### src/rtl/lotr_pkg.sv
// Shared types and defaults for the LOTR end-of-test snapshot engine.
// Beat fields are sized for the widest supported configuration
// (32-bit data/address, up to 16 tiles); narrower users zero-extend.
package lotr_pkg;

  localparam int SNAP_DATA_W = 32;
  localparam int SNAP_ADDR_W = 32;
  localparam int SNAP_TILE_W = 4;

  localparam logic [SNAP_ADDR_W-1:0] SNAP_REGION_BASE    = 32'h0040_0F00;
  localparam int                     SNAP_REGION_WORDS   = 64;
  localparam int                     SNAP_TIMEOUT_CYCLES = 30000;

  typedef enum logic [2:0] {
    SNAP_IDLE,
    SNAP_REQ,
    SNAP_WAIT,
    SNAP_PUSH,
    SNAP_DONE
  } snap_state_t;

  typedef struct packed {
    logic [SNAP_DATA_W-1:0] data;
    logic [SNAP_ADDR_W-1:0] addr;
    logic [SNAP_TILE_W-1:0] tile;
    logic                   last;
  } snap_beat_t;

endpackage

### src/rtl/lotr_snapshot_ctrl_if.sv
// Memory-read request bus and dump stream of the snapshot engine.
// The master side is the engine; the slave side is the tile memory mux
// plus the debug bridge that sinks the stream.
interface lotr_snapshot_ctrl_if #(
  parameter int DATA_W = 32,
  parameter int ADDR_W = 32,
  parameter int TILE_W = 1
);

  logic              MemRdEnH;
  logic [TILE_W-1:0] MemRdTile;
  logic [ADDR_W-1:0] MemRdAddr;
  logic [DATA_W-1:0] MemRdData;

  logic              OutValidH;
  logic              OutReadyH;
  logic [DATA_W-1:0] OutData;
  logic [ADDR_W-1:0] OutAddr;
  logic [TILE_W-1:0] OutTile;
  logic              OutLastH;

  modport master (
    output MemRdEnH, MemRdTile, MemRdAddr,
    input  MemRdData,
    output OutValidH, OutData, OutAddr, OutTile, OutLastH,
    input  OutReadyH
  );

  modport slave (
    input  MemRdEnH, MemRdTile, MemRdAddr,
    output MemRdData,
    input  OutValidH, OutData, OutAddr, OutTile, OutLastH,
    output OutReadyH
  );

endinterface

### src/rtl/lotr_snapshot_wdog.sv
// Purpose: idle-cycle watchdog counter with clear and expiry compare.
// Latency: expired is combinational from the registered count.
// Backpressure: none; the owner gates inc and stops counting at expiry.
module lotr_snapshot_wdog
  import lotr_pkg::*;
#(
  parameter int TIMEOUT_CYCLES = SNAP_TIMEOUT_CYCLES
) (
  input  logic QClk,
  input  logic RstQnnnL,
  input  logic inc,
  input  logic clr,
  output logic expired
);

  localparam int CNT_W = $clog2(TIMEOUT_CYCLES);

  logic [CNT_W-1:0] cnt;

  // Count enabled idle cycles; clear wins over increment.
  always_ff @(posedge QClk or negedge RstQnnnL) begin
    if (!RstQnnnL) begin
      cnt <= '0;
    end else if (clr) begin
      cnt <= '0;
    end else if (inc) begin
      cnt <= cnt + 1'b1;
    end
  end

  assign expired = (cnt == CNT_W'(TIMEOUT_CYCLES - 1));

endmodule

### src/rtl/lotr_snapshot_ctrl.sv
// Purpose: walk a fixed memory region in every tile and stream each word out.
// Latency: read strobe 1 cycle after trigger, first beat 3 cycles after; 1 beat per 3 cycles.
// Backpressure: PUSH holds beat stable until OutReadyH; one read outstanding, no buffering.
module lotr_snapshot_ctrl
  import lotr_pkg::*;
#(
  parameter int                NUM_TILE       = 2,
  parameter int                DATA_W         = SNAP_DATA_W,
  parameter int                ADDR_W         = SNAP_ADDR_W,
  parameter logic [ADDR_W-1:0] REGION_BASE    = SNAP_REGION_BASE,
  parameter int                REGION_WORDS   = SNAP_REGION_WORDS,
  parameter int                TIMEOUT_CYCLES = SNAP_TIMEOUT_CYCLES
) (
  input  logic                 QClk,
  input  logic                 RstQnnnL,
  input  logic                 StartH,
  input  logic                 EnTimeoutH,
  input  logic                 ClrH,
  lotr_snapshot_ctrl_if.master bus,
  output logic                 BusyH,
  output logic                 DoneH,
  output logic                 TimeoutH
);

  localparam int TILE_W = (NUM_TILE > 1) ? $clog2(NUM_TILE) : 1;
  localparam int WORD_W = (REGION_WORDS > 1) ? $clog2(REGION_WORDS) : 1;
  localparam logic [TILE_W-1:0] LAST_TILE = TILE_W'(NUM_TILE - 1);
  localparam logic [WORD_W-1:0] LAST_WORD = WORD_W'(REGION_WORDS - 1);

  snap_state_t       state, state_nxt;
  logic [TILE_W-1:0] tile;
  logic [WORD_W-1:0] word;
  logic [ADDR_W-1:0] rd_addr;
  snap_beat_t        hold;
  logic              wdog_inc, wdog_clr, wdog_expired;
  logic              timeout_set, timeout_clr;

  // Byte address wraps naturally at ADDR_W bits.
  assign rd_addr = REGION_BASE + (ADDR_W'(word) << 2);

  lotr_snapshot_wdog #(
    .TIMEOUT_CYCLES(TIMEOUT_CYCLES)
  ) u_wdog (
    .QClk    (QClk),
    .RstQnnnL(RstQnnnL),
    .inc     (wdog_inc),
    .clr     (wdog_clr),
    .expired (wdog_expired)
  );

  // State register.
  always_ff @(posedge QClk or negedge RstQnnnL) begin
    if (!RstQnnnL) begin
      state <= SNAP_IDLE;
    end else begin
      state <= state_nxt;
    end
  end

  // Next state, read strobe, stream valid and watchdog/cause controls.
  always_comb begin
    state_nxt     = state;
    wdog_inc      = 1'b0;
    wdog_clr      = 1'b0;
    timeout_set   = 1'b0;
    timeout_clr   = 1'b0;
    bus.MemRdEnH  = 1'b0;
    bus.MemRdTile = '0;
    bus.MemRdAddr = '0;
    bus.OutValidH = 1'b0;
    bus.OutLastH  = 1'b0;
    case (state)
      SNAP_IDLE: begin
        // Stop counting once expired so the count never passes the limit.
        wdog_inc = EnTimeoutH && !wdog_expired;
        if (StartH) begin
          state_nxt   = SNAP_REQ;
          timeout_clr = 1'b1;
        end else if (EnTimeoutH && wdog_expired) begin
          state_nxt   = SNAP_REQ;
          timeout_set = 1'b1;
        end
      end
      SNAP_REQ: begin
        bus.MemRdEnH  = 1'b1;
        bus.MemRdTile = tile;
        bus.MemRdAddr = rd_addr;
        state_nxt     = SNAP_WAIT;
      end
      SNAP_WAIT: begin
        state_nxt = SNAP_PUSH;
      end
      SNAP_PUSH: begin
        bus.OutValidH = 1'b1;
        bus.OutLastH  = hold.last;
        if (bus.OutReadyH) begin
          state_nxt = hold.last ? SNAP_DONE : SNAP_REQ;
        end
      end
      SNAP_DONE: begin
        if (ClrH) begin
          state_nxt   = SNAP_IDLE;
          wdog_clr    = 1'b1;
          timeout_clr = 1'b1;
        end
      end
      default: state_nxt = SNAP_IDLE;
    endcase
  end

  // Word/tile walk: advance on each accepted non-final beat, rewind in DONE.
  always_ff @(posedge QClk or negedge RstQnnnL) begin
    if (!RstQnnnL) begin
      tile <= '0;
      word <= '0;
    end else if (state == SNAP_DONE) begin
      tile <= '0;
      word <= '0;
    end else if (state == SNAP_PUSH && bus.OutReadyH && !hold.last) begin
      if (word == LAST_WORD) begin
        word <= '0;
        tile <= tile + 1'b1;
      end else begin
        word <= word + 1'b1;
      end
    end
  end

  // Capture the returning read word with its origin while in WAIT.
  always_ff @(posedge QClk or negedge RstQnnnL) begin
    if (!RstQnnnL) begin
      hold <= '0;
    end else if (state == SNAP_WAIT) begin
      hold.data <= SNAP_DATA_W'(bus.MemRdData);
      hold.addr <= SNAP_ADDR_W'(rd_addr);
      hold.tile <= SNAP_TILE_W'(tile);
      hold.last <= (tile == LAST_TILE) && (word == LAST_WORD);
    end
  end

  // Sticky cause flag: set by watchdog trigger, cleared by StartH or ClrH.
  always_ff @(posedge QClk or negedge RstQnnnL) begin
    if (!RstQnnnL) begin
      TimeoutH <= 1'b0;
    end else if (timeout_set) begin
      TimeoutH <= 1'b1;
    end else if (timeout_clr) begin
      TimeoutH <= 1'b0;
    end
  end

  assign bus.OutData = DATA_W'(hold.data);
  assign bus.OutAddr = ADDR_W'(hold.addr);
  assign bus.OutTile = hold.tile[TILE_W-1:0];
  assign BusyH       = (state == SNAP_REQ) || (state == SNAP_WAIT) || (state == SNAP_PUSH);
  assign DoneH       = (state == SNAP_DONE);

endmodule

### src/flat_wrapper.sv
// flat-port wrapper written by rule: the top's interface ports become plain ports
module lotr_snapshot_ctrl_flat import lotr_pkg::*;
#(
  parameter int                NUM_TILE       = 2,
  parameter int                DATA_W         = SNAP_DATA_W,
  parameter int                ADDR_W         = SNAP_ADDR_W,
  parameter logic [ADDR_W-1:0] REGION_BASE    = SNAP_REGION_BASE,
  parameter int                REGION_WORDS   = SNAP_REGION_WORDS,
  parameter int                TIMEOUT_CYCLES = SNAP_TIMEOUT_CYCLES
)
  (QClk, RstQnnnL, StartH, EnTimeoutH, ClrH, BusyH, DoneH, TimeoutH, bus_MemRdEnH, bus_MemRdTile, bus_MemRdAddr, bus_MemRdData, bus_OutValidH, bus_OutData, bus_OutAddr, bus_OutTile, bus_OutLastH, bus_OutReadyH);
  lotr_snapshot_ctrl_if #(.DATA_W(DATA_W), .ADDR_W(ADDR_W), .TILE_W((1))) bus_i ();
  input  logic QClk;
  input  logic RstQnnnL;
  input  logic StartH;
  input  logic EnTimeoutH;
  input  logic ClrH;
  output logic BusyH;
  output logic DoneH;
  output logic TimeoutH;
  output wire logic [$bits(bus_i.MemRdEnH)-1:0] bus_MemRdEnH;
  output wire logic [$bits(bus_i.MemRdTile)-1:0] bus_MemRdTile;
  output wire logic [$bits(bus_i.MemRdAddr)-1:0] bus_MemRdAddr;
  input wire logic [$bits(bus_i.MemRdData)-1:0] bus_MemRdData;
  output wire logic [$bits(bus_i.OutValidH)-1:0] bus_OutValidH;
  output wire logic [$bits(bus_i.OutData)-1:0] bus_OutData;
  output wire logic [$bits(bus_i.OutAddr)-1:0] bus_OutAddr;
  output wire logic [$bits(bus_i.OutTile)-1:0] bus_OutTile;
  output wire logic [$bits(bus_i.OutLastH)-1:0] bus_OutLastH;
  input wire logic [$bits(bus_i.OutReadyH)-1:0] bus_OutReadyH;
  assign bus_MemRdEnH = bus_i.MemRdEnH;
  assign bus_MemRdTile = bus_i.MemRdTile;
  assign bus_MemRdAddr = bus_i.MemRdAddr;
  assign bus_i.MemRdData = bus_MemRdData;
  assign bus_OutValidH = bus_i.OutValidH;
  assign bus_OutData = bus_i.OutData;
  assign bus_OutAddr = bus_i.OutAddr;
  assign bus_OutTile = bus_i.OutTile;
  assign bus_OutLastH = bus_i.OutLastH;
  assign bus_i.OutReadyH = bus_OutReadyH;
  lotr_snapshot_ctrl #(.NUM_TILE(NUM_TILE), .DATA_W(DATA_W), .ADDR_W(ADDR_W), .REGION_BASE(REGION_BASE), .REGION_WORDS(REGION_WORDS), .TIMEOUT_CYCLES(TIMEOUT_CYCLES)) u_core (.QClk(QClk), .RstQnnnL(RstQnnnL), .StartH(StartH), .EnTimeoutH(EnTimeoutH), .ClrH(ClrH), .bus(bus_i), .BusyH(BusyH), .DoneH(DoneH), .TimeoutH(TimeoutH));
endmodule
### config.mk
export PLATFORM = ihp-sg13g2
export DESIGN_NAME = lotr_snapshot_ctrl_flat
export DESIGN_NICKNAME = d
export VERILOG_FILES = /design/src/rtl/lotr_pkg.sv /design/src/rtl/lotr_snapshot_ctrl_if.sv /design/src/rtl/lotr_snapshot_wdog.sv /design/src/rtl/lotr_snapshot_ctrl.sv /design/src/flat_wrapper.sv
export SDC_FILE = /design/constraint.sdc
export NUM_CORES = 1
export LEC_CHECK = 0
export BUFFER_PORTS_ARGS = -buffer_cell sg13g2_buf_2
export CAP_MARGIN = 20
export CORE_MARGIN = 17
export CORE_UTILIZATION = 54
export CTS_CLUSTER_DIAMETER = 50
export DETAILED_ROUTE_END_ITERATION = 16
export PLACE_DENSITY = 0.91
export SYNTH_ARGS = -nofsm -noshare
export SYNTH_HDL_FRONTEND = slang
export SYNTH_SLANG_ARGS = --single-unit
export TNS_END_PERCENT = 50
### constraint.sdc
create_clock -name QClk -period 2.7 [get_ports QClk]
set_input_delay 0.27 -clock QClk [delete_from_list [all_inputs] [get_ports QClk]]
set_output_delay 0.27 -clock QClk [all_outputs]
set_load 0.1 [all_outputs]
==> impl_metrics.json, run 1 <==
{
  "reg2reg_slack_ps": 1260,
  "drv_slew": 0,
  "fillers": 486,
  "hold_viol": 0,
  "clock-sinks": 67,
  "setup_viol": 0,
  "syn_inst": 344,
  "yosys.area.top_type_share": 0.533,
  "chipHeight_um": 141,
  "fin_crit_ps": 1880,
  "violations": "fanout limit",
  "required_ps": 2430,
  "antenna_cells": 0,
  "io_pins": 142,
  "tns_ps": 0,
  "end_kind": "output port",
  "row_count": 27,
  "ctsHoldBuffers": 0,
  "place.gp.congestion": 0.527,
  "cts.repair.resized": 0,
  "path_class": "flip-flop to output port",
  "postSynthAreaPerCell_sq_um": 17.9,
  "dieWidth_um": 141,
  "syn_to_final_growth_pct": 16.5,
  "synth.distinct_cells": 33,
  "yosysMostFrequentCell": "buf_1",
  "start_util": 0.569,
  "worst_ep_arrival_time_ps": 1610,
  "rsz0062_at_grt": "no",
  "drv_cap": 0,
  "slowest_stage": "nor3_1",
  "overflow": 0,
  "drc": 0,
  "p_leak_nw": 282,
  "cp-startpoint": "u_core.state[0]",
  "yosysSeqAreaShare": 0.533,
  "clkTransAtPathRegs_ps": 30,
  "p_per_area_nw_per_um2": 702,
  "hold_path_end": "u_core.bus.OutData[31]",
  "drtIter0Drc": 220,
  "yosysTopAreaCell": "dfrbpq_1",
  "first_pass_iters": 4,
  "placed_cell_area_sq_um": 6710,
  "min-delay-path-class": "primary input to flip-flop",
  "netlist_top_cells_count": "buf_1 (93), dfrbpq_1 (67), mux2_1 (43)",
  "fmax_mhz": 532,
  "drive_gt1_frac": 0.283,
  "ant_nets": 0,
  "skew_ps": 2.26,
  "path_max_fanout": 7,
  "wl_um": 12000,
  "path_cells": "inv_1 > nor3_1 > buf_1 > and2_1 > buf_2",
  "cts_buffers": 17,
  "cts_tree": "done",
  "post-route-period-util": 0.696,
  "port_buffers": 99,
  "holdPathStages": 2,
  "r2r_start": "u_core.state[1]",
  "dp.final_hpwl_um": 9340,
  "reg2regPathDepth": 5,
  "grtUsageTotal": 0.0844,
  "worst_pin_slew_ps": 462,
  "drv_fanout": 1,
  "cp-start-kind": "flip-flop",
  "htreeDepth": 4,
  "synth_flop_cell": "dfrbpq_1",
  "nets": 461,
  "hp-start": "bus_MemRdData[31]",
  "maxSlewHeadroom": 0.816,
  "antenna_found_initial": 0,
  "grt_max_degree": 17,
  "core_area_sq_um": 10800,
  "r2r-end": "u_core.bus.OutData[14]",
  "status": "finished, violations left",
  "fin_util": 0.663,
  "stdcell_area_sq_um": 7170,
  "ctsLongestPathBuffers": 2,
  "cts_setup_buffers": 0,
  "die_area_sq_um": 19800,
  "vdd_drop_max_uv": 9140,
  "synth_area_sq_um": 6160,
  "routed_via_density": 5.53,
  "cts-root-buf": "buf_4",
  "post_drt_wl_per_cell_um": 27.6,
  "critical-path-max-stage-delay_ps": 380,
  "synth_area_leaders": "dfrbpq_1 (53%), mux2_1 (13%), buf_1 (11%)",
  "via_count": 2398,
  "clk_latency_ps": 330,
  "yosysWarnings": 1,
  "synth-seq-cells": 67,
  "tap-cell-count": 0,
  "grt_pass1_wl_um": 18200,
  "grt_pass1_vias": 2564
}
-- critical path: cells and delay by family (launching register included) --
family        cells  cell delay [ps]
buf+inv           3              520
simple gates      2              500
flops             1              260
-- sequential cells by signal, indices dropped and copies added, names as in the netlist --
name                count
u_core.tile             1
u_core.bus.OutAddr      7
u_core.hold             1
u_core.bus.OutTile      1
u_core.u_wdog.cnt      15
u_core.word             6
u_core.state            3
u_core.bus.OutData     32
u_core.TimeoutH         1
-- layout make-up --
type                            instances  area, sq um  share of cell area
Multi-Input combinational cell        162         2000               0.279
Inverter                               14         76.2              0.0106
Clock buffer                           17          392              0.0546
Clock inverter                         13         70.8             0.00986
Sequential cell                        67         3280               0.458
Timing Repair Buffer                  119         1040               0.145
Tie cell                               42          305              0.0425
-- layer usage --
metal,wire [um],vias up,GRT usage
Metal1,-,1258,-
Metal4,236,0,0.000937
Metal3,5510,48,0.133
Metal2,6250,1092,0.212
Metal5,0,-,0
-- through the flow --
stage	std cells	hold WS [ps]	setup slack (ps)	power (mW)
after floorplan	385	273	370	3.97
final	434	128	820	5.03
after CTS	434	114	828	5.06
after detailed placement	404	302	1240	4.29
after global routing	434	97.5	687	5.22
after global placement	404	294	1260	4.24
-- worst max-delay path by stage --
| stage | endpoint | slack (ps) | cells past startpoint |
|---|---|---|---|
| after floorplan | bus_MemRdAddr[2] | 370 | 3 |
| after global placement | bus_MemRdTile | 1260 | 5 |
| after detailed placement | bus_MemRdAddr[7] | 1240 | 5 |
| after CTS | bus_MemRdTile | 830 | 5 |
| after global routing | bus_MemRdTile | 690 | 5 |
| final | bus_MemRdTile | 820 | 5 |
-- power breakdown --
part	internal (mW)	total (mW)	switching [mW]
Clock	0.460	0.746	0.286
Sequential	1.87	2.04	0.171
Combinational	0.533	2.25	1.71
Total	2.86	5.03	2.17
-- kinds of logic (layout without fill, tap and decap cells) --
kind of cell,count (synthesis),in the layout,synth area share
AO/OA/AOI/OAI,27,27,0.0442
XOR/XNOR,7,7,0.0165
multiplexers,43,43,0.127
flip-flops,67,67,0.533
AND/OR/NAND/NOR,85,85,0.138
other,1,42,0.00118
buffers and inverters,114,163,0.140
-- placed cells by master (no fill, tap or decap), types with 3 or more instances in the layout --
cell type	count
a21oi_1	11
a221oi_1	3
and2_1	13
and3_1	3
and4_1	4
buf_1	20
buf_2	99
buf_8	16
dfrbpq_1	67
inv_1	27
mux2_1	43
nand2_1	4
nand2b_1	5
nand3_1	10
nand4_1	5
nor2_1	17
nor3_1	4
nor3_2	4
o21ai_1	10
or2_1	3
or3_1	5
tielo	42
xnor2_1	7
Note: power is estimated with default switching activity, not from simulation.
==> run 2, diff against run 1 <==
--- a/config.mk
+++ b/config.mk
@@ -5,13 +5,14 @@
 export SDC_FILE = /design/constraint.sdc
 export NUM_CORES = 1
 export LEC_CHECK = 0
+export ABC_AREA = 1
 export BUFFER_PORTS_ARGS = -buffer_cell sg13g2_buf_2
 export CAP_MARGIN = 20
 export CORE_MARGIN = 17
-export CORE_UTILIZATION = 54
+export CORE_UTILIZATION = 45
 export CTS_CLUSTER_DIAMETER = 50
 export DETAILED_ROUTE_END_ITERATION = 16
-export PLACE_DENSITY = 0.91
+export PLACE_DENSITY = 0.81
 export SYNTH_ARGS = -nofsm -noshare
 export SYNTH_HDL_FRONTEND = slang
 export SYNTH_SLANG_ARGS = --single-unit
==> constraint.sdc (replaced) <==
create_clock -name QClk -period 1.65 [get_ports QClk]
set_input_delay 0.165 -clock QClk [delete_from_list [all_inputs] [get_ports QClk]]
set_output_delay 0.165 -clock QClk [all_outputs]
set_load 0.1 [all_outputs]
==> impl_metrics.json, run 2 <==
{
  "path_max_fanout": 8,
  "routed_via_density": 5.19,
  "cts_setup_buffers": 0,
  "status": "finished, violations left",
  "place.gp.congestion": 0.510,
  "cts_buffers": 17,
  "first_pass_iters": 4,
  "worst_ep_arrival_time_ps": 1310,
  "fin_crit_ps": 1480,
  "io_pins": 142,
  "end_kind": "output port",
  "final_cell_mix": "buf_2 (100), dfrbpq_1 (67), inv_1 (46)",
  "hp-start": "bus_MemRdData[6]",
  "port_buffers": 99,
  "synth_comb_area_leader": "simple AND/OR/NAND/NOR gates",
  "drv_cap": 0,
  "synthXorXnorAreaFrac": 0,
  "final_cells": 484,
  "via_count": 2511,
  "tap-cell-count": 0,
  "vdd_drop_max_uv": 16900,
  "drc": 0,
  "clkTransAtPathRegs_ps": 30,
  "synth_flop_cell": "dfrbpq_1",
  "hold_viol": 0,
  "syn_inst": 388,
  "slowest_stage": "nor3_2",
  "min-delay-path-class": "primary input to flip-flop",
  "netlist_top_cells_count": "buf_1 (94), dfrbpq_1 (67), nor2_1 (42)",
  "chipHeight_um": 151,
  "maxSlewHeadroom": 0.893,
  "setup_viol": 0,
  "cp-startpoint": "u_core.state[0]",
  "largest_reg_flops": 32,
  "cp-start-kind": "flip-flop",
  "post-route-period-util": 0.895,
  "wl_um": 11500,
  "timing.hold.ws_ps": 30.0,
  "synth-compound-area-share": 0.0426,
  "synth-seq-cells": 67,
  "grt_pass1_wl_um": 17200,
  "path_class": "flip-flop to output port",
  "ctsLongestPathBuffers": 2,
  "overflow": 0,
  "drtIter0Drc": 164,
  "drv_slew": 0,
  "nets": 511,
  "htreeDepth": 4,
  "fillers": 700,
  "synth_area_sq_um": 6130,
  "drive_gt1_frac": 0.302,
  "syn_to_final_growth_pct": 19.2,
  "clk_latency_ps": 320,
  "drv_fanout": 1,
  "die_area_sq_um": 22700,
  "yosys.area.top_type_share": 0.536,
  "critical-path-max-stage-delay_ps": 250,
  "yosysMostFrequentCell": "buf_1",
  "synthMuxAreaShare": 0.0948,
  "path_cells": "inv_1 > nor3_2 > inv_4 > nor2_2 > buf_2",
  "p_leak_nw": 415,
  "final_common_cell": "buf_2",
  "required_ps": 1480,
  "r2r_start": "u_core.state[2]",
  "violations": "fanout limit",
  "grtUsageTotal": 0.0674,
  "worst_pin_slew_ps": 267,
  "post_drt_wl_per_cell_um": 23.8,
  "yosysSeqAreaShare": 0.536,
  "antenna_cells": 0,
  "start_util": 0.465,
  "fmax_mhz": 677,
  "p_per_area_nw_per_um2": 1150,
  "postSynthAreaPerCell_sq_um": 15.8,
  "yosysTopAreaCell": "dfrbpq_1",
  "grt_max_degree": 17,
  "skew_ps": 2.88,
  "core_area_sq_um": 13200,
  "dieWidth_um": 151,
  "final.setup.worst_slack_ps": 173,
  "dp.final_hpwl_um": 9290,
  "ant_nets": 0,
  "clock-sinks": 67,
  "cts-root-buf": "buf_4",
  "synth.distinct_cells": 23,
  "synth_area_leaders": "dfrbpq_1 (54%), buf_1 (11%), mux2_1 (9.5%)",
  "rsz0062_at_grt": "no",
  "cts_tree": "done",
  "grt_pass1_vias": 2669,
  "dpl.cell_count": 453,
  "fin_util": 0.555,
  "place_ws_ps": 325,
  "antenna_found_initial": 0,
  "synth-simple-area-share": 0.174,
  "yosysWarnings": 1,
  "row_count": 30
}
run 2: cell count changes after synthesis, sizes merged, moves of 5 or more:
cell / delta
nor2: +29
nand2: +28
inv: +26
and2: -11
mux2: -11
nor3: +11
nor2b: +7
xnor2: -7
or3: -5
run 2: cell families (layout without fill, tap and decap cells):
logic type / Yosys count / after routing
AND/OR/NAND/NOR: 125 / 125
other: 1 / 42
AO/OA/AOI/OAI: 27 / 27
buffers and inverters: 136 / 191
multiplexers: 32 / 32
flip-flops: 67 / 67
run 2: what timing repair did:
action | CTS | global route
endpoints found under the hold margin | 0 | 1
resized for setup | 0 | 0
hold buffers | 0 | 1
run 2: routing by layer:
| metal | up-vias | wire, um | global-route usage |
|---|---|---|---|
| Metal5 | - | 0 | 0 |
| Metal1 | 1354 | - | - |
| Metal3 | 39 | 5380 | 0.112 |
| Metal4 | 0 | 219 | 0.00224 |
| Metal2 | 1118 | 5900 | 0.160 |
run 2: power breakdown:
part | total [mW] | switching (mW) | internal, mW
logic | 3.92 | 3.03 | 0.894
registers | 3.27 | 0.210 | 3.06
clock network | 1.21 | 0.461 | 0.752
run 2: worst max-delay path, delay by kind of cell (launching register included):
kind	cells	cell delay (ps)
buffers and inverters	3	430
and+or+nand+nor	2	340
DFF	1	210
run 2: cell type report:
class	instances	area, sq um	area share
Tie cell	42	305	0.0417
Timing Repair Buffer	121	1080	0.147
Clock inverter	13	70.8	0.00969
Inverter	40	234	0.0320
Multi-Input combinational cell	184	1950	0.266
Sequential cell	67	3280	0.449
Clock buffer	17	392	0.0537
run 2: worst paths after layout:
path	slack (ps)	cells after the start	end
worst max-delay path	170	5	bus_MemRdAddr[7]
worst min-delay path	30	2	u_core.bus.OutData[6]
worst max register to register	310	10	u_core.u_wdog.cnt[13]
worst min register to register	300	2	u_core.bus.OutTile
max in group asynchronous	1050	3	u_core.u_wdog.cnt[8]
min in group asynchronous	90	1	u_core.bus.OutAddr[11]
run 2: per-stage QoR:
step,power [mW],setup TNS (ps),area (sq um)
final,8.41,0,7300
after global routing,8.73,0,7300
after CTS,8.46,0,7290
after detailed placement,7.23,0,6830
after global placement,7.18,0,6830
after floorplan,6.66,-20.3,6470
==> run 3, diff against run 2 <==
--- a/config.mk
+++ b/config.mk
@@ -13,6 +13,8 @@
 export CTS_CLUSTER_DIAMETER = 50
 export DETAILED_ROUTE_END_ITERATION = 16
 export PLACE_DENSITY = 0.81
+export REMOVE_ABC_BUFFERS = 1
+export SKIP_CTS_REPAIR_TIMING = 1
 export SYNTH_ARGS = -nofsm -noshare
 export SYNTH_HDL_FRONTEND = slang
 export SYNTH_SLANG_ARGS = --single-unit
==> impl_metrics.json, run 3 (same netlist as run 2, synthesis figures left out) <==
{
  "dp.final_hpwl_um": 9840,
  "rsz0062_at_grt": "no",
  "wl_um": 12000,
  "cts_tree": "done",
  "io_pins": 142,
  "status": "finished, violations left",
  "overflow": 0,
  "dieWidth_um": 151,
  "drv_fanout": 1,
  "final_common_cell": "buf_2",
  "final_cell_mix": "buf_2 (100), dfrbpq_1 (67), inv_1 (47)",
  "antenna_cells": 0,
  "vdd_drop_max_uv": 15600,
  "via_count": 2610,
  "antenna_found_initial": 0,
  "dr_wl_metal3_um": 5400,
  "maxSlewHeadroom": 0.899,
  "place_ws_ps": 381,
  "tap-cell-count": 0,
  "route.metal4.wl_um": 289,
  "hold_viol": 0,
  "path_class": "flip-flop to output port",
  "grt_max_degree": 17,
  "setup_viol": 0,
  "ant_nets": 0,
  "ctsLongestPathBuffers": 2,
  "dpl.cell_count": 453,
  "cts-root-buf": "buf_4",
  "ff_latch_area_sq_um": 3280,
  "timing.hold.ws_ps": 23.4,
  "drive_gt1_frac": 0.280,
  "clkTransAtPathRegs_ps": 30,
  "syn_to_final_growth_pct": 19.0,
  "holdPathStages": 2,
  "place.gp.congestion": 0.566,
  "row_count": 30,
  "fin_util": 0.553,
  "cts_buffers": 17,
  "violations": "fanout limit",
  "grt_pass1_vias": 2752,
  "p_leak_nw": 414,
  "die_area_sq_um": 22700,
  "tns_ps": 0,
  "min-delay-path-class": "primary input to flip-flop",
  "drv_cap": 0,
  "clock-sinks": 67,
  "worst_ep_arrival_time_ps": 1240,
  "skew_ps": 4.56,
  "first_pass_iters": 4,
  "required_ps": 1480,
  "p_total_mw": 8.41,
  "path_max_fanout": 8,
  "final_cells": 485,
  "largest_reg_flops": 32,
  "critical-path-max-stage-delay_ps": 230,
  "port_buffers": 99,
  "final.setup.worst_slack_ps": 241,
  "grtUsageTotal": 0.0720,
  "fin_crit_ps": 1410,
  "drtIter0Drc": 113,
  "slowest_stage": "buf_2",
  "cp-start-kind": "flip-flop",
  "start_util": 0.465,
  "grt_pass1_wl_um": 18100,
  "wl_metal2_um": 6360,
  "chipHeight_um": 151,
  "p_per_area_nw_per_um2": 1150,
  "nets": 512,
  "end_kind": "output port",
  "drc": 0,
  "htreeDepth": 4,
  "clk_latency_ps": 330,
  "post_drt_wl_per_cell_um": 24.8,
  "post-route-period-util": 0.854,
  "drv_slew": 0,
  "multi_input_area_sq_um": 1910,
  "routed_via_density": 5.38,
  "worst_pin_slew_ps": 252,
  "reg2regPathDepth": 8,
  "crit_top_cell": "inv_1",
  "stdcell_area_sq_um": 7290,
  "core_area_sq_um": 13200,
  "placed_cell_area_sq_um": 6790,
  "fillers": 721,
  "fmax_mhz": 710,
  "path_cells": "inv_1 > nor3_1 > inv_1 > nor2_1 > buf_2"
}
-- run 3: cell types whose count changed in the layout (fill, tap and decap cells not counted), sizes merged --
| cell | change |
|---|---|
| dlygate4sd3 | +1 |
-- run 3: final cells by class --
type | count | area share
clock buffers | 17 | 0.0538
clock inverters | 13 | 0.00971
inverters | 40 | 0.0314
multi-input cells | 184 | 0.262
flip-flops and latches | 67 | 0.450
tie cells | 42 | 0.0418
repair buffers | 122 | 0.151
-- run 3: path summary, 6_finish.rpt --
| path | startpoint | end | slack (ps) |
|---|---|---|---|
| max reg2reg | u_core.u_wdog.cnt[4] | u_core.u_wdog.cnt[14] | 340 |
| max | u_core.state[0] | bus_MemRdAddr[4] | 240 |
| max in group asynchronous | RstQnnnL | u_core.bus.OutData[13] | 1040 |
| min | bus_MemRdData[6] | u_core.bus.OutData[6] | 20 |
| min in group asynchronous | RstQnnnL | u_core.u_wdog.cnt[1] | 90 |
| min reg2reg | u_core.tile | u_core.hold[0] | 300 |
-- run 3: power breakdown --
part | internal, mW | total (mW) | switching (mW)
Clock | 0.753 | 1.22 | 0.463
Sequential | 3.06 | 3.27 | 0.211
Combinational | 0.892 | 3.92 | 3.03
-- run 3: metal layers --
layer | share of wire | up-vias | track usage
Metal2 | 0.53 | 1203 | 0.178
Metal4 | 0.024 | 0 | 0
Metal5 | 0 | - | 0
Metal3 | 0.45 | 57 | 0.117
Metal1 | - | 1350 | -
-- run 3: critical path, delay by kind of cell (launching register included) --
kind	cells	cell delay (ps)
and+or+nand+nor	2	210
DFF	1	210
buffers and inverters	3	490
